==> src/rtl/uart_if.sv <==
// ---------------------------------------------------------------------------
// uart_if: host-side and pin-side signals of uart_core bundled together.
//
// Optional feature macro: UART_LOOPBACK_EN (adds the loopback input).
//
// Modports
//   master : host / pin driver (testbench or parent) - drives the inputs
//   slave  : uart_core - drives tx_out, tx_done, tx_busy, rx_data,
//            rx_done, rx_busy, rx_error and the FSM debug outputs
//
// Signals
//   tx_en, tx_start, tx_data   transmit enable, request, word
//   tx_out, tx_done, tx_busy   serial out (idle high), end pulse, busy
//   rx_en, rx_in               receive enable, asynchronous serial in
//   rx_data, rx_done           last good word, update pulse
//   rx_busy, rx_error          frame in progress, sticky framing error
//   loopback                   (UART_LOOPBACK_EN) receiver listens to tx_out
//   tx_fsm, rx_fsm             current FSM state encodings, for debug
// ---------------------------------------------------------------------------
interface uart_if #(
    parameter int BITWIDTH = 8
);
    logic                tx_en;
    logic                tx_start;
    logic [BITWIDTH-1:0] tx_data;
    logic                tx_out;
    logic                tx_done;
    logic                tx_busy;
    logic                rx_en;
    logic                rx_in;
    logic [BITWIDTH-1:0] rx_data;
    logic                rx_done;
    logic                rx_busy;
    logic                rx_error;
`ifdef UART_LOOPBACK_EN
    logic                loopback;
`endif
    logic [1:0]          tx_fsm;
    logic [1:0]          rx_fsm;

`ifdef UART_LOOPBACK_EN
    modport master (
        output tx_en, tx_start, tx_data, rx_en, rx_in, loopback,
        input  tx_out, tx_done, tx_busy, rx_data, rx_done, rx_busy, rx_error,
               tx_fsm, rx_fsm
    );
    modport slave (
        input  tx_en, tx_start, tx_data, rx_en, rx_in, loopback,
        output tx_out, tx_done, tx_busy, rx_data, rx_done, rx_busy, rx_error,
               tx_fsm, rx_fsm
    );
`else
    modport master (
        output tx_en, tx_start, tx_data, rx_en, rx_in,
        input  tx_out, tx_done, tx_busy, rx_data, rx_done, rx_busy, rx_error,
               tx_fsm, rx_fsm
    );
    modport slave (
        input  tx_en, tx_start, tx_data, rx_en, rx_in,
        output tx_out, tx_done, tx_busy, rx_data, rx_done, rx_busy, rx_error,
               tx_fsm, rx_fsm
    );
`endif
endinterface

==> src/rtl/uart_core.sv <==
// ---------------------------------------------------------------------------
// uart_core: single-clock UART with baud tick generator, transmitter and
// OVERSAMPLE-times oversampling receiver. Frame: start(0), BITWIDTH data
// bits LSB first, stop(1).
//
// Optional feature macro: UART_LOOPBACK_EN - when defined, bus.loopback=1
// feeds tx_out into the receiver synchronizer instead of rx_in.
//
// Ports
//   clk    system clock, rising edge
//   rst_n  synchronous active-low reset
//   bus    uart_if.slave (host handshake, serial pins, debug state)
//
// Host handshake: tx_start acts as "valid" and !tx_busy as "ready"; a word is
// taken on a clk where tx_en && tx_start && !tx_busy. tx_busy rises on the
// following edge and falls together with the one-clk tx_done pulse.
// rx_done is a one-clk pulse with no back-pressure; rx_data holds until the
// next good frame.
// ---------------------------------------------------------------------------
module uart_core #(
    parameter int CLOCK_HZ   = 100_000_000,
    parameter int BAUD       = 9600,
    parameter int BITWIDTH   = 8,
    parameter int OVERSAMPLE = 16
) (
    input logic   clk,
    input logic   rst_n,
    uart_if.slave bus
);
    localparam int DIV_RAW = CLOCK_HZ / (BAUD * OVERSAMPLE);
    localparam int DIV     = (DIV_RAW < 1) ? 1 : DIV_RAW;
    localparam int DW      = (DIV > 1) ? $clog2(DIV) : 1;
    localparam int OW      = $clog2(OVERSAMPLE);
    localparam int BW      = $clog2(BITWIDTH);

    // ---------------- baud tick generator ----------------
    logic [DW-1:0] div_cnt;
    logic [OW-1:0] os_cnt;
    logic          rx_tick;
    logic          tx_tick;

    assign rx_tick = (div_cnt == DW'(DIV - 1));
    assign tx_tick = rx_tick && (os_cnt == OW'(OVERSAMPLE - 1));

    always_ff @(posedge clk) begin
        if (!rst_n) begin
            div_cnt <= '0;
            os_cnt  <= '0;
        end else begin
            div_cnt <= rx_tick ? '0 : div_cnt + 1'b1;
            if (rx_tick) begin
                os_cnt <= (os_cnt == OW'(OVERSAMPLE - 1)) ? '0 : os_cnt + 1'b1;
            end
        end
    end

    // ---------------- transmitter ----------------
    typedef enum logic [1:0] {TX_IDLE, TX_START, TX_DATA, TX_STOP} tx_state_t;

    tx_state_t           tx_state,   tx_state_d;
    logic                tx_started, tx_started_d;  // start bit already on the wire
    logic [BW-1:0]       tx_bit,     tx_bit_d;
    logic [BITWIDTH-1:0] tx_shreg,   tx_shreg_d;
    logic                tx_out_r,   tx_out_d;
    logic                tx_done_r,  tx_done_d;
    logic                tx_busy_r,  tx_busy_d;

    always_ff @(posedge clk) begin
        if (!rst_n) begin
            tx_state   <= TX_IDLE;
            tx_started <= 1'b0;
            tx_bit     <= '0;
            tx_shreg   <= '0;
            tx_out_r   <= 1'b1;
            tx_done_r  <= 1'b0;
            tx_busy_r  <= 1'b0;
        end else begin
            tx_state   <= tx_state_d;
            tx_started <= tx_started_d;
            tx_bit     <= tx_bit_d;
            tx_shreg   <= tx_shreg_d;
            tx_out_r   <= tx_out_d;
            tx_done_r  <= tx_done_d;
            tx_busy_r  <= tx_busy_d;
        end
    end

    always_comb begin
        tx_state_d   = tx_state;
        tx_started_d = tx_started;
        tx_bit_d     = tx_bit;
        tx_shreg_d   = tx_shreg;
        tx_out_d     = tx_out_r;
        tx_done_d    = 1'b0;
        tx_busy_d    = tx_busy_r;
        if (!bus.tx_en) begin
            tx_state_d   = TX_IDLE;
            tx_started_d = 1'b0;
            tx_out_d     = 1'b1;
            tx_busy_d    = 1'b0;
        end else begin
            case (tx_state)
                TX_IDLE: begin
                    if (bus.tx_start) begin
                        tx_state_d   = TX_START;
                        tx_shreg_d   = bus.tx_data;
                        tx_started_d = 1'b0;
                        tx_busy_d    = 1'b1;
                    end
                end
                // First tick drives the start bit, second tick ends it.
                TX_START: begin
                    if (tx_tick) begin
                        if (!tx_started) begin
                            tx_started_d = 1'b1;
                            tx_out_d     = 1'b0;
                        end else begin
                            tx_state_d = TX_DATA;
                            tx_bit_d   = '0;
                            tx_out_d   = tx_shreg[0];
                            tx_shreg_d = tx_shreg >> 1;
                        end
                    end
                end
                TX_DATA: begin
                    if (tx_tick) begin
                        if (tx_bit == BW'(BITWIDTH - 1)) begin
                            tx_state_d = TX_STOP;
                            tx_out_d   = 1'b1;
                        end else begin
                            tx_bit_d   = tx_bit + 1'b1;
                            tx_out_d   = tx_shreg[0];
                            tx_shreg_d = tx_shreg >> 1;
                        end
                    end
                end
                TX_STOP: begin
                    if (tx_tick) begin
                        tx_state_d = TX_IDLE;
                        tx_done_d  = 1'b1;
                        tx_busy_d  = 1'b0;
                    end
                end
                default: tx_state_d = TX_IDLE;
            endcase
        end
    end

    // ---------------- receiver ----------------
    logic rx_src;
    logic rx_s1;
    logic rx_s2;

`ifdef UART_LOOPBACK_EN
    assign rx_src = bus.loopback ? tx_out_r : bus.rx_in;
`else
    assign rx_src = bus.rx_in;
`endif

    // Synchronizer resets to the idle (high) level so reset never looks like a start bit.
    always_ff @(posedge clk) begin
        if (!rst_n) begin
            rx_s1 <= 1'b1;
            rx_s2 <= 1'b1;
        end else begin
            rx_s1 <= rx_src;
            rx_s2 <= rx_s1;
        end
    end

    typedef enum logic [1:0] {RX_IDLE, RX_START, RX_DATA, RX_STOP} rx_state_t;

    rx_state_t           rx_state,   rx_state_d;
    logic [OW-1:0]       rx_cnt,     rx_cnt_d;
    logic [BW-1:0]       rx_bit,     rx_bit_d;
    logic [BITWIDTH-1:0] rx_shreg,   rx_shreg_d;
    logic [BITWIDTH-1:0] rx_data_r,  rx_data_d;
    logic                rx_done_r,  rx_done_d;
    logic                rx_busy_r,  rx_busy_d;
    logic                rx_error_r, rx_error_d;
    logic                rx_wait_hi, rx_wait_hi_d;  // line still low after a framing error

    always_ff @(posedge clk) begin
        if (!rst_n) begin
            rx_state   <= RX_IDLE;
            rx_cnt     <= '0;
            rx_bit     <= '0;
            rx_shreg   <= '0;
            rx_data_r  <= '0;
            rx_done_r  <= 1'b0;
            rx_busy_r  <= 1'b0;
            rx_error_r <= 1'b0;
            rx_wait_hi <= 1'b0;
        end else begin
            rx_state   <= rx_state_d;
            rx_cnt     <= rx_cnt_d;
            rx_bit     <= rx_bit_d;
            rx_shreg   <= rx_shreg_d;
            rx_data_r  <= rx_data_d;
            rx_done_r  <= rx_done_d;
            rx_busy_r  <= rx_busy_d;
            rx_error_r <= rx_error_d;
            rx_wait_hi <= rx_wait_hi_d;
        end
    end

    always_comb begin
        rx_state_d   = rx_state;
        rx_cnt_d     = rx_cnt;
        rx_bit_d     = rx_bit;
        rx_shreg_d   = rx_shreg;
        rx_data_d    = rx_data_r;
        rx_done_d    = 1'b0;
        rx_busy_d    = rx_busy_r;
        rx_error_d   = rx_error_r;
        rx_wait_hi_d = rx_wait_hi;
        if (!bus.rx_en) begin
            rx_state_d = RX_IDLE;
            rx_cnt_d   = '0;
            rx_busy_d  = 1'b0;
        end else begin
            case (rx_state)
                RX_IDLE: begin
                    if (rx_wait_hi) begin
                        if (rx_s2) rx_wait_hi_d = 1'b0;
                    end else if (!rx_s2) begin
                        rx_state_d = RX_START;
                        rx_cnt_d   = '0;
                        rx_busy_d  = 1'b1;
                    end
                end
                // Half a bit in: still low means a real start bit, else a glitch.
                RX_START: begin
                    if (rx_tick) begin
                        if (rx_cnt == OW'(OVERSAMPLE / 2 - 1)) begin
                            rx_cnt_d = '0;
                            if (!rx_s2) begin
                                rx_state_d = RX_DATA;
                                rx_bit_d   = '0;
                                rx_error_d = 1'b0;
                            end else begin
                                rx_state_d = RX_IDLE;
                                rx_busy_d  = 1'b0;
                            end
                        end else begin
                            rx_cnt_d = rx_cnt + 1'b1;
                        end
                    end
                end
                RX_DATA: begin
                    if (rx_tick) begin
                        if (rx_cnt == OW'(OVERSAMPLE - 1)) begin
                            rx_cnt_d   = '0;
                            rx_shreg_d = {rx_s2, rx_shreg[BITWIDTH-1:1]};
                            if (rx_bit == BW'(BITWIDTH - 1)) begin
                                rx_state_d = RX_STOP;
                            end else begin
                                rx_bit_d = rx_bit + 1'b1;
                            end
                        end else begin
                            rx_cnt_d = rx_cnt + 1'b1;
                        end
                    end
                end
                RX_STOP: begin
                    if (rx_tick) begin
                        if (rx_cnt == OW'(OVERSAMPLE - 1)) begin
                            rx_cnt_d   = '0;
                            rx_state_d = RX_IDLE;
                            rx_busy_d  = 1'b0;
                            if (rx_s2) begin
                                rx_data_d = rx_shreg;
                                rx_done_d = 1'b1;
                            end else begin
                                rx_error_d   = 1'b1;
                                rx_wait_hi_d = 1'b1;
                            end
                        end else begin
                            rx_cnt_d = rx_cnt + 1'b1;
                        end
                    end
                end
                default: rx_state_d = RX_IDLE;
            endcase
        end
    end

    // ---------------- outputs ----------------
    assign bus.tx_out   = tx_out_r;
    assign bus.tx_done  = tx_done_r;
    assign bus.tx_busy  = tx_busy_r;
    assign bus.rx_data  = rx_data_r;
    assign bus.rx_done  = rx_done_r;
    assign bus.rx_busy  = rx_busy_r;
    assign bus.rx_error = rx_error_r;
    assign bus.tx_fsm   = tx_state;
    assign bus.rx_fsm   = rx_state;
endmodule

==> src/flat_wrapper.sv <==
// flat-port wrapper written by rule: the top's interface ports become plain ports
module uart_core_flat 
#(
    parameter int CLOCK_HZ   = 100_000_000,
    parameter int BAUD       = 9600,
    parameter int BITWIDTH   = 8,
    parameter int OVERSAMPLE = 16
)
  (clk, rst_n, bus_tx_en, bus_tx_start, bus_tx_data, bus_rx_en, bus_rx_in, bus_tx_out, bus_tx_done, bus_tx_busy, bus_rx_data, bus_rx_done, bus_rx_busy, bus_rx_error, bus_tx_fsm, bus_rx_fsm);
  uart_if #(.BITWIDTH(BITWIDTH)) bus_i ();
  input logic clk;
  input logic rst_n;
  input wire logic [$bits(bus_i.tx_en)-1:0] bus_tx_en;
  input wire logic [$bits(bus_i.tx_start)-1:0] bus_tx_start;
  input wire logic [$bits(bus_i.tx_data)-1:0] bus_tx_data;
  input wire logic [$bits(bus_i.rx_en)-1:0] bus_rx_en;
  input wire logic [$bits(bus_i.rx_in)-1:0] bus_rx_in;
  output wire logic [$bits(bus_i.tx_out)-1:0] bus_tx_out;
  output wire logic [$bits(bus_i.tx_done)-1:0] bus_tx_done;
  output wire logic [$bits(bus_i.tx_busy)-1:0] bus_tx_busy;
  output wire logic [$bits(bus_i.rx_data)-1:0] bus_rx_data;
  output wire logic [$bits(bus_i.rx_done)-1:0] bus_rx_done;
  output wire logic [$bits(bus_i.rx_busy)-1:0] bus_rx_busy;
  output wire logic [$bits(bus_i.rx_error)-1:0] bus_rx_error;
  output wire logic [$bits(bus_i.tx_fsm)-1:0] bus_tx_fsm;
  output wire logic [$bits(bus_i.rx_fsm)-1:0] bus_rx_fsm;
  assign bus_i.tx_en = bus_tx_en;
  assign bus_i.tx_start = bus_tx_start;
  assign bus_i.tx_data = bus_tx_data;
  assign bus_i.rx_en = bus_rx_en;
  assign bus_i.rx_in = bus_rx_in;
  assign bus_tx_out = bus_i.tx_out;
  assign bus_tx_done = bus_i.tx_done;
  assign bus_tx_busy = bus_i.tx_busy;
  assign bus_rx_data = bus_i.rx_data;
  assign bus_rx_done = bus_i.rx_done;
  assign bus_rx_busy = bus_i.rx_busy;
  assign bus_rx_error = bus_i.rx_error;
  assign bus_tx_fsm = bus_i.tx_fsm;
  assign bus_rx_fsm = bus_i.rx_fsm;
  uart_core #(.CLOCK_HZ(CLOCK_HZ), .BAUD(BAUD), .BITWIDTH(BITWIDTH), .OVERSAMPLE(OVERSAMPLE)) u_core (.clk(clk), .rst_n(rst_n), .bus(bus_i));
endmodule
==> config.mk <==
export PLATFORM = ihp-sg13g2
export DESIGN_NAME = uart_core_flat
export DESIGN_NICKNAME = d
export VERILOG_FILES = /design/src/rtl/uart_if.sv /design/src/rtl/uart_core.sv /design/src/flat_wrapper.sv
export SDC_FILE = /design/constraint.sdc
export NUM_CORES = 1
export LEC_CHECK = 0
export BUFFER_PORTS_ARGS = -buffer_cell sg13g2_buf_2
export CORE_ASPECT_RATIO = 0.7
export CORE_MARGIN = 25
export CORE_UTILIZATION = 52
export DETAILED_ROUTE_END_ITERATION = 10
export GPL_ROUTABILITY_DRIVEN = 0
export PLACE_DENSITY = 0.82
export RECOVER_POWER = 50
export SETUP_SLACK_MARGIN = 0.3
export SLEW_MARGIN = 20
export SYNTH_ARGS = -nofsm -noshare
export SYNTH_HDL_FRONTEND = slang
export SYNTH_SLANG_ARGS = --single-unit
==> constraint.sdc <==
create_clock -name clk -period 3 [get_ports clk]
set_input_delay 0.45 -clock clk [delete_from_list [all_inputs] [get_ports clk]]
set_output_delay 0.45 -clock clk [all_outputs]
set_load 0.005 [all_outputs]
Word-level counts from Yosys, hierarchy flattened
Index checks and enable logic that the tools add are counted.
W data, S select, Z words.
{"block": "word_totals", "regBits": 62}
{"block": "classes", "n_reduce_logical": 31, "bitwise": 1, "addsub": 5, "n_eq_ne": 33, "mux": 74}
{"op": "$mux W8", "count": 5}
{"op": "$mux W2", "count": 16}
{"op": "$mux W3", "count": 10}
{"op": "$mux W4", "count": 7}
{"op": "$ne A2 B1 Y1 const B", "count": 14}
{"op": "$mux W1", "count": 24}
{"op": "$pmux W8 S3", "count": 1}
{"op": "$reduce_and A8 Y1", "count": 3}
{"op": "$pmux W2 S4", "count": 2}
{"op": "$reduce_and A5 Y1", "count": 3}
{"op": "$ne A2 B2 Y1 const B", "count": 7}
{"op": "$pmux W3 S2", "count": 2}
{"op": "$pmux W4 S3", "count": 1}
{"op": "$reduce_and A3 Y1", "count": 4}
{"op": "$reduce_and A6 Y1", "count": 2}
{"op": "$reduce_bool A2 Y1", "count": 6}
{"op": "$add A10 B1 Y10 const B", "count": 1}
{"op": "$eq A10 B10 Y1 const B", "count": 1}
{"op": "$pmux W1 S2", "count": 5}
{"op": "$reduce_and A9 Y1", "count": 1}
{"op": "$add A4 B1 Y4 const B", "count": 2}
{"op": "$eq A2 B2 Y1 const B", "count": 4}
{"op": "$eq A4 B4 Y1 const B", "count": 2}
{"op": "$reduce_and A4 Y1", "count": 2}
{"op": "other kinds (12)", "count": 19}

Logic depth before layout (Yosys ltp)
Gate-level depths: netlist of the first run.
{"block": "logic_depth", "ltp_word": 5, "ltp_mapped": 9}

Least setup slack after synthesis of the first run
Ideal clock, no wire load.
{"block": "synth_timing", "kind": "flip-flop to flip-flop", "from": "reg u_core.div_cnt[5]", "to": "reg u_core.tx_shreg[5]", "path_buffers": 3, "t_required_ps": 2882, "stages_incl_launch_ff": 10, "arrival_ps": 1277, "slack_ps": 1605, "synth_period_minus_slack_ps": 1395, "path_cell_list": "dfrbpq_1 > or2_1 > or4_1 > buf_4 > or4_1 > a221oi_1 > buf_2 > buf_8 > a21oi_2 > nor2b_1"}
{"block": "synth_via", "elab_chain_cells": 4, "word_cells_on_any_way": 5, "classes_between": "eq/ne: 3; reduce/logical: 2"}
{"item": "start: declaration", "line_no": "uart_core.sv:37", "source": "logic [DW-1:0] div_cnt;"}
{"item": "start signal: assignment", "line_no": "uart_core.sv:50", "source": "div_cnt <= rx_tick ? '0 : div_cnt + 1'b1;"}
{"item": "$eq A10 B10 Y1 *", "line_no": "uart_core.sv:42", "source": "assign rx_tick = (div_cnt == DW'(DIV - 1));"}
{"item": "$logic_and A1 B1 Y1 *", "line_no": "uart_core.sv:43", "source": "assign tx_tick = rx_tick && (os_cnt == OW'(OVERSAMPLE - 1));"}
{"item": "$ne A2 B1 Y1 (no source line)"}
{"item": "$reduce_and A7 Y1 (no source line) *"}
{"item": "end signal: assignment", "line_no": "uart_core.sv:81", "source": "tx_shreg <= tx_shreg_d;"}
{"item": "end: declaration", "line_no": "uart_core.sv:63", "source": "logic [BITWIDTH-1:0] tx_shreg, tx_shreg_d;"}
Every way passes the cells marked *; elsewhere a longest branch is shown, timed or not.
A chain may end at the register's enable or synchronous reset.

Final worst setup path of the first run
{"block": "layout_timing", "from": "reg u_core.div_cnt[5]", "to": "reg u_core.tx_shreg[3]"}
The elaborated chain is that of the path after synthesis.

==> run metrics, run 1 <==
status complete, but fails checks; violated checks fanout limit; largest net degree at the start of global routing 17; Core Footprint 0.0104 mm^2; max-fanout violation count 1; TritonCTS clock tree done; maximum vdd drop 3.44 mV; Synth Flop Type dfrbpq_1; fmax 527 MHz; initial antenna violation count 0; Tap Count 0; reg2reg path depth 7; CTS Sinks 62; global route overflow 0; final hold vios 0; port buffer count 31; DP HPWL 7340 um; worst skew pair latency 0.33 ns; synthesized flop and latch total 62; Min Hold Slack 0.270 ns; # diodes 0; PD cells 267 mW/mm^2; Hold Path Sink u_core.rx_s2; Crit Reg-Reg Startpoint u_core.div_cnt[5]; Final ANT Viol Nets 0; CTS Root Cell buf_4; R2R Path End u_core.tx_shreg[3]; Die ar. 0.0243 mm^2; Post-Syn Instances 358; Slew HR 81.1%; # setup viols final 0; Crit. End Element flop; GRT Total Usage 5.45%; clk buf depth 2; Worst Setup Slack, final 1.10 ns; fin crit share 63.3%; HP Class flop to flop; routed wl Metal3 4490 um; clock slew at reported path FFs 0.03 ns; Via density 5.66; Pre-antenna DRT Iters 4; initial core utilization 55.5%; final max-slew violation count 0; sequential-to-total area share from yosys stat 52.6%; final wirelength 9560 um; r2r setup slk 1.10 ns; Final min period 1.90 ns; DR WL/cell 20.3 um; Pwr Total 0.00182 W; Setup Skew 0.00624 ns; fraction of layout cells with a size suffix above 1 6.79%; Worst Path Max Fanout 8; synth warn 1; Leak Pwr 255 nW; synthesis-to-finish area growth 18.1%; num ports 32; Worst EP arrival 2.12 ns; post-synth cell types 32; setup tns final 0 ns; Die Ht 138 um; NumNets Final 485; vias 2666; synthesized area per cell 16.1 um^2; most frequent cells in the layout dfrbpq_1 (62), tiehi (62), a21oi_1 (42), nand2_1 (39), nor2_1 (37); RSZ-0062 raised after global routing false; post-CTS setup buffers 0; Max Cap Viol 0; CP Launch Type flop; Cells on Worst Hold Path 1; first-pass GRT wire length 15400 um; wl on Metal2 4800 um; Residual DRC 0; DR WL Metal4 222 um; Die X 176 um; Worst Path Required 3.22 ns; post-place setup slack 1.13 ns; launch point of the worst hold path u_core.rx_s1; htree depth 4; Initial DRC Count 144; # resized after CTS 0; Post-Synthesis Cell Area 0.00578 mm^2; vias in the first global route 2637; CTS buffer count 17; Core Util, Final 65.5%; # rows 22; Tightest Pin Transition 0.475 ns; WS Path Type flop to flop; Post-CTS Hold Fix Bufs 0
## synth_stat cells (all sizes together) (9+ instances only)
library cell,number,share of area (%)
a21oi,44,7.1
buf,15,2.4
dfrbpq,62,53
inv,12,1.1
nand2,39,5.0
nand2b,35,5.6
nand3,15,2.4
nand4,10,1.9
nor2,37,4.6
nor2b,14,2.2
nor3,12,2.0
o21ai,21,3.3
xor2,9,2.3
## routing by layer
layer | vias to the layer above | share of wire [%] | GRT usage [%]
Metal3 | 53 | 47 | 9.46
Metal1 | 1436 | - | -
Metal5 | - | 0.51 | 0
Metal2 | 1173 | 50 | 12.6
Metal4 | 4 | 2.3 | 0
## logic make-up (layout without fill, tap and decap cells)
kind of cell / after synthesis / after routing / share of synthesized area (%)
simple gates: 183 / 183 / 28.3
compound gates: 69 / 69 / 11.4
flops: 62 / 62 / 52.6
buf+inv: 27 / 79 / 3.55
xor+xnor: 15 / 15 / 3.77
other cells: 1 / 62 / 0.126
mux: 1 / 1 / 0.314
## state kept, by name, summed over array words and instances (netlist names), 2 cells and up
register / flops
u_core.tx_shreg: 8
u_core.rx_shreg: 8
u_core.bus.tx_fsm: 2
u_core.os_cnt: 4
u_core.bus.rx_data: 8
u_core.div_cnt: 10
u_core.tx_bit: 3
u_core.rx_bit: 3
u_core.rx_cnt: 4
u_core.bus.rx_fsm: 2
## metrics by stage
stage	std cells	cell area, um^2
2_1_floorplan	419	6220
3_3_place_gp	452	6490
3_5_place_dp	452	6490
4_1_cts	471	6890
5_1_grt	471	6830
6_report	471	6830
## cell type report
type	count	area, um^2
Clock inverter	2	10.9
Inverter	12	65.3
Fill cell	518	3590
Multi-Input combinational cell	268	2500
Timing Repair Buffer	48	370
Clock buffer	17	392
Sequential cell	62	3040
Tie cell	62	450
## where the power goes
group / switching [W] / total, W / internal [W]
combinational: 0.0000390 / 0.0000614 / 0.0000224
clock: 0.000224 / 0.000627 / 0.000403
sequential: 0.00000671 / 0.00114 / 0.00113
total: 0.000269 / 0.00182 / 0.00156
## worst max-delay path: stages, from the launching register on
cell,delay [ns]
dfrbpq_1,0.21
or2_1,0.14
or4_1,0.29
or4_1,0.27
a221oi_1,0.43
buf_1,0.27
a21oi_1,0.10
nor2b_1,0.09
## worst max path at each step
| stage | startpoint | to | slack, ns | cells past startpoint |
|---|---|---|---|---|
| 3_3_place_gp | u_core.div_cnt[5] | u_core.tx_shreg[3] | 1.22 | 7 |
| 2_1_floorplan | u_core.div_cnt[5] | u_core.tx_shreg[5] | 1.61 | 9 |
| 3_5_place_dp | u_core.div_cnt[0] | u_core.tx_shreg[3] | 1.13 | 7 |
| 5_1_grt | u_core.div_cnt[8] | u_core.rx_shreg[1] | 0.92 | 8 |
| 4_1_cts | u_core.div_cnt[0] | u_core.tx_shreg[3] | 1.11 | 7 |
| 6_report | u_core.div_cnt[5] | u_core.tx_shreg[3] | 1.10 | 7 |
Note: power is estimated with default switching activity, not from simulation.
==> run 2, diff against run 1 <==
--- a/config.mk
+++ b/config.mk
@@ -11,7 +11,7 @@
 export CORE_UTILIZATION = 52
 export DETAILED_ROUTE_END_ITERATION = 10
 export GPL_ROUTABILITY_DRIVEN = 0
-export PLACE_DENSITY = 0.82
+export PLACE_DENSITY = 0.85
 export RECOVER_POWER = 50
 export SETUP_SLACK_MARGIN = 0.3
 export SLEW_MARGIN = 20
==> constraint.sdc (replaced) <==
create_clock -name clk -period 1.7 [get_ports clk]
set_input_delay 0.255 -clock clk [delete_from_list [all_inputs] [get_ports clk]]
set_output_delay 0.255 -clock clk [all_outputs]
set_load 0.005 [all_outputs]
==> run 2 against run 1 <==
Effect of this change: the run still ends with fanout limit unresolved; critical endpoint is now u_core.bus.rx_error; clock-buffer cell count is the same; global-route usage up 0.36 points; non-clock buffer count rose by 30; power grew 77%; core utilization up 3.4 points; critical path type unchanged; combinational power is 89% higher; hold slack worse by 0.19 ns; routed wire length is 9.3% higher; cell count grew 6.4%; largest cell class unchanged.
==> run metrics, run 2 (synthesized netlist as in run 1, its figures left out) <==
vias 2779 (was 2666); CP Launch Type flop (unchanged); Crit. End Element flop (unchanged); synthesis-to-finish area growth 24.2% (was 18.1%); Tap Count 0 (unchanged); num ports 32 (unchanged); DR WL Metal4 445 um (was 222 um); reg2reg path depth 8 (was 7); Setup Skew 0.00428 ns (was 0.00624 ns); net switching power 0.000486 W (was 0.000269 W); Hold Path Sink u_core.rx_s1 (was u_core.rx_s2); Die ar. 0.0243 mm^2 (unchanged); Crit Reg-Reg Startpoint u_core.div_cnt[0] (was u_core.div_cnt[5]); internal power 0.00275 W (was 0.00156 W); # rows 22 (unchanged); Multi-input gate area 0.00259 mm^2 (was 0.00250 mm^2); Core Util, Final 68.9% (was 65.5%); port buffer count 31 (unchanged); vias in the first global route 2756 (was 2637); filler instances 537 (was 518); CTS buffer count 17 (unchanged); CTS Sinks 62 (unchanged); status complete, but fails checks (unchanged); Leak Pwr 231 nW (was 255 nW); r2r setup slk 0.24 ns (was 1.10 ns); RSZ-0062 raised after global routing true (was false); Post-CTS Hold Fix Bufs 0 (unchanged); violated checks fanout limit (unchanged); Slew HR 86.2% (was 81.1%); Worst EP arrival 1.67 ns (was 2.12 ns); worst skew pair latency 0.33 ns (about the same); Seq pwr share 62.0% (was 62.3%); Largest register FFs 10 (unchanged); most frequent cells in the layout tiehi (62), dfrbpq_1 (60), buf_1 (56), a21oi_1 (39), nor2_1 (36) (was dfrbpq_1 (62), tiehi (62), a21oi_1 (42), nand2_1 (39), nor2_1 (37)); Residual DRC 0 (unchanged); Layout Cells excl Fill 501 (was 471); setup tns final 0 ns (unchanged); wl on Metal2 5330 um (was 4800 um); Cells on Worst Hold Path 2 (was 1); PD cells 451 mW/mm^2 (was 267 mW/mm^2); htree depth 4 (unchanged); fmax 684 MHz (was 527 MHz); Core Footprint 0.0104 mm^2 (unchanged); HP Class input pin to flop (was flop to flop); Worst Path Required 1.91 ns (was 3.22 ns); initial antenna violation count 0 (unchanged); Final Instance Area 0.00718 mm^2 (was 0.00683 mm^2); Via density 5.55 (was 5.66); first-pass GRT wire length 16500 um (was 15400 um); # setup viols final 0 (unchanged); clock network power share 34.4% (was 34.3%); maximum vdd drop 4.39 mV (was 3.44 mV); final max-slew violation count 0 (unchanged); fraction of layout cells with a size suffix above 1 11.8% (was 6.79%); GRT Total Usage 5.81% (was 5.45%); max-fanout violation count 1 (unchanged); Die Ht 138 um (unchanged); largest net degree at the start of global routing 17 (unchanged); Final ANT Viol Nets 0 (unchanged); Max Cap Viol 0 (unchanged); NumNets Final 515 (was 485); CTS Root Cell buf_4 (unchanged); DP Cell Count 459 (was 452); fin crit share 86.0% (was 63.3%); DP HPWL 7740 um (was 7340 um); Worst Path Max Fanout 5 (was 8); final hold vios 0 (unchanged); sw frac 15.0% (was 14.8%); initial core utilization 55.5% (unchanged); Tightest Pin Transition 0.346 ns (was 0.475 ns); Pre-antenna DRT Iters 4 (unchanged); combinational fraction of design power 3.6% (was 3.4%); most common cell after layout, fill and taps aside tiehi; area taken by flip-flops and latches 0.00304 mm^2 (about the same); TritonCTS clock tree done (unchanged); Die X 176 um (unchanged); WS Path Type flop to flop (unchanged); # diodes 0 (unchanged); Final min period 1.46 ns (was 1.90 ns); Initial DRC Count 221 (was 144); Min Hold Slack 0.0815 ns (was 0.270 ns); clock slew at reported path FFs 0.03 ns (about the same); routed wl Metal3 4670 um (was 4490 um); DP Area 0.00654 mm^2 (was 0.00649 mm^2); global route overflow 0 (unchanged); R2R Path End u_core.bus.rx_error (was u_core.tx_shreg[3]); launch point of the worst hold path bus_rx_in (was u_core.rx_s1); clk buf depth 2 (unchanged); DR WL/cell 20.8 um (was 20.3 um); final wirelength 10400 um (was 9560 um); Biggest register u_core.div_cnt (unchanged)
## run 2: worst max-delay path by stage
stage / end / slack [ns] / startpoint / depth (start not counted)
after floorplan: u_core.tx_shreg[5] / 0.31 / u_core.div_cnt[5] / 9
after global placement: u_core.tx_shreg[3] / 0.23 / u_core.div_cnt[5] / 7
after detailed placement: u_core.tx_shreg[2] / 0.13 / u_core.div_cnt[0] / 7
after CTS: u_core.bus.rx_data[5] / 0.28 / u_core.div_cnt[0] / 8
after global routing: u_core.bus.rx_data[5] / 0.13 / u_core.div_cnt[0] / 9
final: u_core.bus.rx_error / 0.24 / u_core.div_cnt[0] / 8
## run 2: what timing repair did
| action | in CTS | in global routing |
|---|---|---|
| hold endpoints to repair | 0 | 0 |
| gates resized for setup | 5 | 25 |
| endpoints found under the setup margin | 19 | 43 |
| pin swaps | 4 | 23 |
| setup buffers | 6 | 17 |
## run 2: critical path, stage by stage, from the launching register on
cell and delay (ns):
dfrbpq_1 0.21, nand2b_1 0.11, or4_1 0.23, buf_4 0.09, buf_1 0.09, nor3_1 0.27
nand3_1 0.15, o21ai_1 0.11, a21oi_1 0.07
## run 2: layout make-up
cell class	instances	area share, %
clock buffer	17	5.46
clock inverter	2	0.152
inverter	12	0.910
multi-input combinational	268	36.1
sequential	62	42.4
tie	62	6.27
timing repair buffer	78	8.79
## run 2: routing by layer
layer | vias to the layer above | global-route usage (%) | part of all wire (%)
Metal2 | 1208 | 14.0 | 51
Metal4 | 0 | 0.0181 | 4.3
Metal1 | 1493 | - | -
Metal3 | 78 | 9.68 | 45
Metal5 | - | 0 | 0
## run 2: per-stage QoR
step / total power [W] / setup slack, ns
floorplan: 0.00210 / 0.305
global placement: 0.00213 / 0.227
detailed placement: 0.00213 / 0.134
CTS: 0.00325 / 0.282
global route: 0.00333 / 0.130
finish: 0.00324 / 0.238
## run 2: power by group through the flow
| stage | clock [W] | combinational (W) | sequential (W) |
|---|---|---|---|
| 6_report | 0.00111 | 0.000116 | 0.00201 |
| 5_1_grt | 0.00120 | 0.000132 | 0.00201 |
| 4_1_cts | 0.00113 | 0.000112 | 0.00201 |
| 3_5_place_dp | 0 | 0.000109 | 0.00202 |
| 3_3_place_gp | 0 | 0.000104 | 0.00202 |
| 2_1_floorplan | 0 | 0.0000798 | 0.00202 |
==> run 3, diff against run 2 <==
--- a/config.mk
+++ b/config.mk
@@ -5,13 +5,14 @@
 export SDC_FILE = /design/constraint.sdc
 export NUM_CORES = 1
 export LEC_CHECK = 0
+export ABC_AREA = 1
 export BUFFER_PORTS_ARGS = -buffer_cell sg13g2_buf_2
 export CORE_ASPECT_RATIO = 0.7
 export CORE_MARGIN = 25
-export CORE_UTILIZATION = 52
+export CORE_UTILIZATION = 40
 export DETAILED_ROUTE_END_ITERATION = 10
 export GPL_ROUTABILITY_DRIVEN = 0
-export PLACE_DENSITY = 0.85
+export PLACE_DENSITY = 0.7
 export RECOVER_POWER = 50
 export SETUP_SLACK_MARGIN = 0.3
 export SLEW_MARGIN = 20
==> run 3 against run 2 <==
Effect of this change: the run still ends with fanout limit unresolved; clock-buffer cell count stayed put; sequential power hardly changed; combinational power is 110% higher; via count is 0.61% higher; non-clock buffer count is 18 lower; routed wire length is 4.3% lower; register-to-register slack better by 0.06 ns; cell count is 4.6% higher; area after synthesis is 1.3% higher; highest routed layer unchanged.
==> run metrics, run 3 <==
sequential-to-total area share from yosys stat 51.9% (was 52.6%); status complete, but fails checks (unchanged); DP HPWL 7540 um (was 7740 um); filler instances 834 (was 537); CTS Sinks 62 (unchanged); Worst Path Max Fanout 7 (was 5); post-synth top area cell dfrbpq_1 (unchanged); Final ANT Viol Nets 0 (unchanged); CP peak stage delay 0.21 ns (was 0.27 ns); Tightest Pin Transition 0.233 ns (was 0.346 ns); NumNets Final 538 (was 515); htree depth 4 (unchanged); most common cell in the netlist dfrbpq_1 (unchanged); TritonCTS clock tree done (unchanged); most frequent cells in the layout dfrbpq_1 (62), tiehi (62), nand2_1 (59), inv_1 (50), a21oi_1 (48) (was tiehi (62), dfrbpq_1 (60), buf_1 (56), a21oi_1 (39), nor2_1 (36)); max-fanout violation count 1 (unchanged); Max stage delay cell, worst path dfrbpq_1 (was nor3_1); launch point of the worst hold path bus_rx_in (unchanged); Synth Flop Type dfrbpq_1 (unchanged); Leak Pwr 458 nW (was 231 nW); WS Path Type flop to flop (unchanged); GRT Total Usage 4.88% (was 5.81%); Min Hold Slack 0.137 ns (was 0.0815 ns); CP Launch Type flop (unchanged); setup tns final 0 ns (unchanged); crit path buf inv count 1 (was 2); synthesis-to-finish area growth 25.9% (was 24.2%); clock slew at reported path FFs 0.03 ns (about the same); fraction of layout cells with a size suffix above 1 11.3% (was 11.8%); Post-Synthesis Cell Area 0.00585 mm^2 (was 0.00578 mm^2); Crit Reg-Reg Startpoint u_core.rx_cnt[0] (was u_core.div_cnt[0]); Area contributors post-synth dfrbpq_1 (52%), a21oi_1 (7.4%), nand2_1 (7.2%), nor2_1 (5.1%), inv_1 (4.3%) (was dfrbpq_1 (53%), a21oi_1 (6.6%), nand2b_1 (5.3%), nand2_1 (4.8%), nor2_1 (4.6%)); Die Ht 151 um (was 138 um); DR WL/cell 19.1 um (was 20.8 um); list of most frequent post-synthesis cells dfrbpq_1 (62), nand2_1 (58), a21oi_1 (48) (was dfrbpq_1 (62), a21oi_1 (42), nand2_1 (38)); synthesized flop and latch total 62 (unchanged); port buffer count 31 (unchanged); Final min period 1.40 ns (was 1.46 ns); # rows 26 (was 22); clk buf depth 2 (unchanged); Setup crit start u_core.rx_cnt[0] (was u_core.div_cnt[0]); Largest register FFs 10 (unchanged); final max-slew violation count 0 (unchanged); r2r setup slk 0.30 ns (was 0.24 ns); initial core utilization 41.4% (was 55.5%); Initial DRC Count 138 (was 221); RSZ-0062 raised after global routing false (was true); most frequent CP cell nand2_1; Slew HR 90.7% (was 86.2%); worst skew pair latency 0.29 ns (was 0.33 ns); DP Cell Count 493 (was 459); critical path cell sequence nand2_1, nor2b_1, nand2_1, nor2_1, nand3_1, buf_1, o21ai_1, a21oi_1 (was nand2b_1, or4_1, buf_4, buf_1, nor3_1, nand3_1, o21ai_1, a21oi_1); Pre-antenna DRT Iters 4 (unchanged); maximum vdd drop 12.9 mV (was 4.39 mV); Die ar. 0.0294 mm^2 (was 0.0243 mm^2); # setup viols final 0 (unchanged); Max Cap Viol 0 (unchanged); fmax 714 MHz (was 684 MHz); Via density 5.34 (was 5.55); Crit. End Element flop (unchanged); Worst EP arrival 1.57 ns (was 1.67 ns); Biggest register u_core.div_cnt (unchanged); Post-CTS Hold Fix Bufs 0 (unchanged); first-pass GRT wire length 16900 um (was 16500 um); global route overflow 0 (unchanged); Die X 195 um (was 176 um); post-synth cell types 28 (was 32); largest net degree at the start of global routing 17 (unchanged); final wirelength 10000 um (was 10400 um); Synth top area share 51.9% (was 52.6%); violated checks fanout limit (unchanged); vias 2796 (was 2779); fin crit share 82.4% (was 86.0%); Tap Count 0 (unchanged); CTS buffer count 17 (unchanged); HP Class input pin to flop (unchanged); Layout Cells excl Fill 524 (was 501); cell family with most CP delay simple AND/OR/NAND/NOR gates (unchanged); Core Footprint 0.0142 mm^2 (was 0.0104 mm^2); Post-Syn Instances 396 (was 358); Pwr Total 0.00422 W (was 0.00324 W); Setup Skew 0.00660 ns (was 0.00428 ns); PD cells 572 mW/mm^2 (was 451 mW/mm^2); # diodes 0 (unchanged); CTS Root Cell buf_8 (was buf_4); synthesized area per cell 14.8 um^2 (was 16.1 um^2); vias in the first global route 3014 (was 2756); synth warn 1 (unchanged); final hold vios 0 (unchanged); Residual DRC 0 (unchanged); num ports 32 (unchanged); initial antenna violation count 0 (unchanged); Worst Path Required 1.87 ns (was 1.91 ns)
## run 3: cell families after synthesis
kind of cell | count (synthesis) | share of synthesized area (%)
AO/OA/AOI/OAI | 77 | 12.3
buffers and inverters | 61 | 7.07
flip-flops | 62 | 51.9
AND/OR/NAND/NOR | 195 | 28.6
other | 1 | 0.124
## run 3: power breakdown
part | internal (W) | switching (W)
logic | 0.0000918 | 0.000151
clock network | 0.00141 | 0.000530
registers | 0.00202 | 0.0000181
## run 3: metrics by stage
| stage | area, um^2 | util (%) | setup slack (ns) |
|---|---|---|---|
| after floorplan | 6300 | - | 0.611 |
| after global placement | 6560 | 46.4 | 0.384 |
| after detailed placement | 6560 | 46.4 | 0.342 |
| after CTS | 7340 | 51.9 | 0.394 |
| after global routing | 7370 | 52.1 | 0.142 |
| final | 7370 | 52.1 | 0.300 |
## run 3: timing repair
item,in CTS,in global routing
setup endpoints to repair,8,25
resized for setup,0,7
pin swaps,0,2
setup buffers,2,10
## run 3: final timing paths
check | to | depth (start not counted)
setup / recovery | u_core.rx_shreg[4] | 8
setup reg to reg | u_core.rx_shreg[4] | 8
hold / removal | u_core.rx_s1 | 2
hold reg to reg | u_core.rx_s2 | 1
## run 3: cell type report
type / count / area (um^2) / area share, %
Sequential cell: 62 / 3040 / 41.2
Multi-Input combinational cell: 272 / 2390 / 32.4
Clock buffer: 17 / 749 / 10.2
Timing Repair Buffer: 60 / 459 / 6.23
Tie cell: 62 / 450 / 6.11
Inverter: 49 / 272 / 3.69
Clock inverter: 2 / 10.9 / 0.148
## run 3: routing by layer
layer / global-route usage (%) / part of all wire (%) / wire, um / vias up
Metal1: - / - / - / 1522
Metal2: 11.0 / 51 / 5050 / 1237
Metal3: 8.68 / 47 / 4750 / 37
Metal4: 0 / 2.0 / 198 / 0
Metal5: 0 / 0 / 0 / -
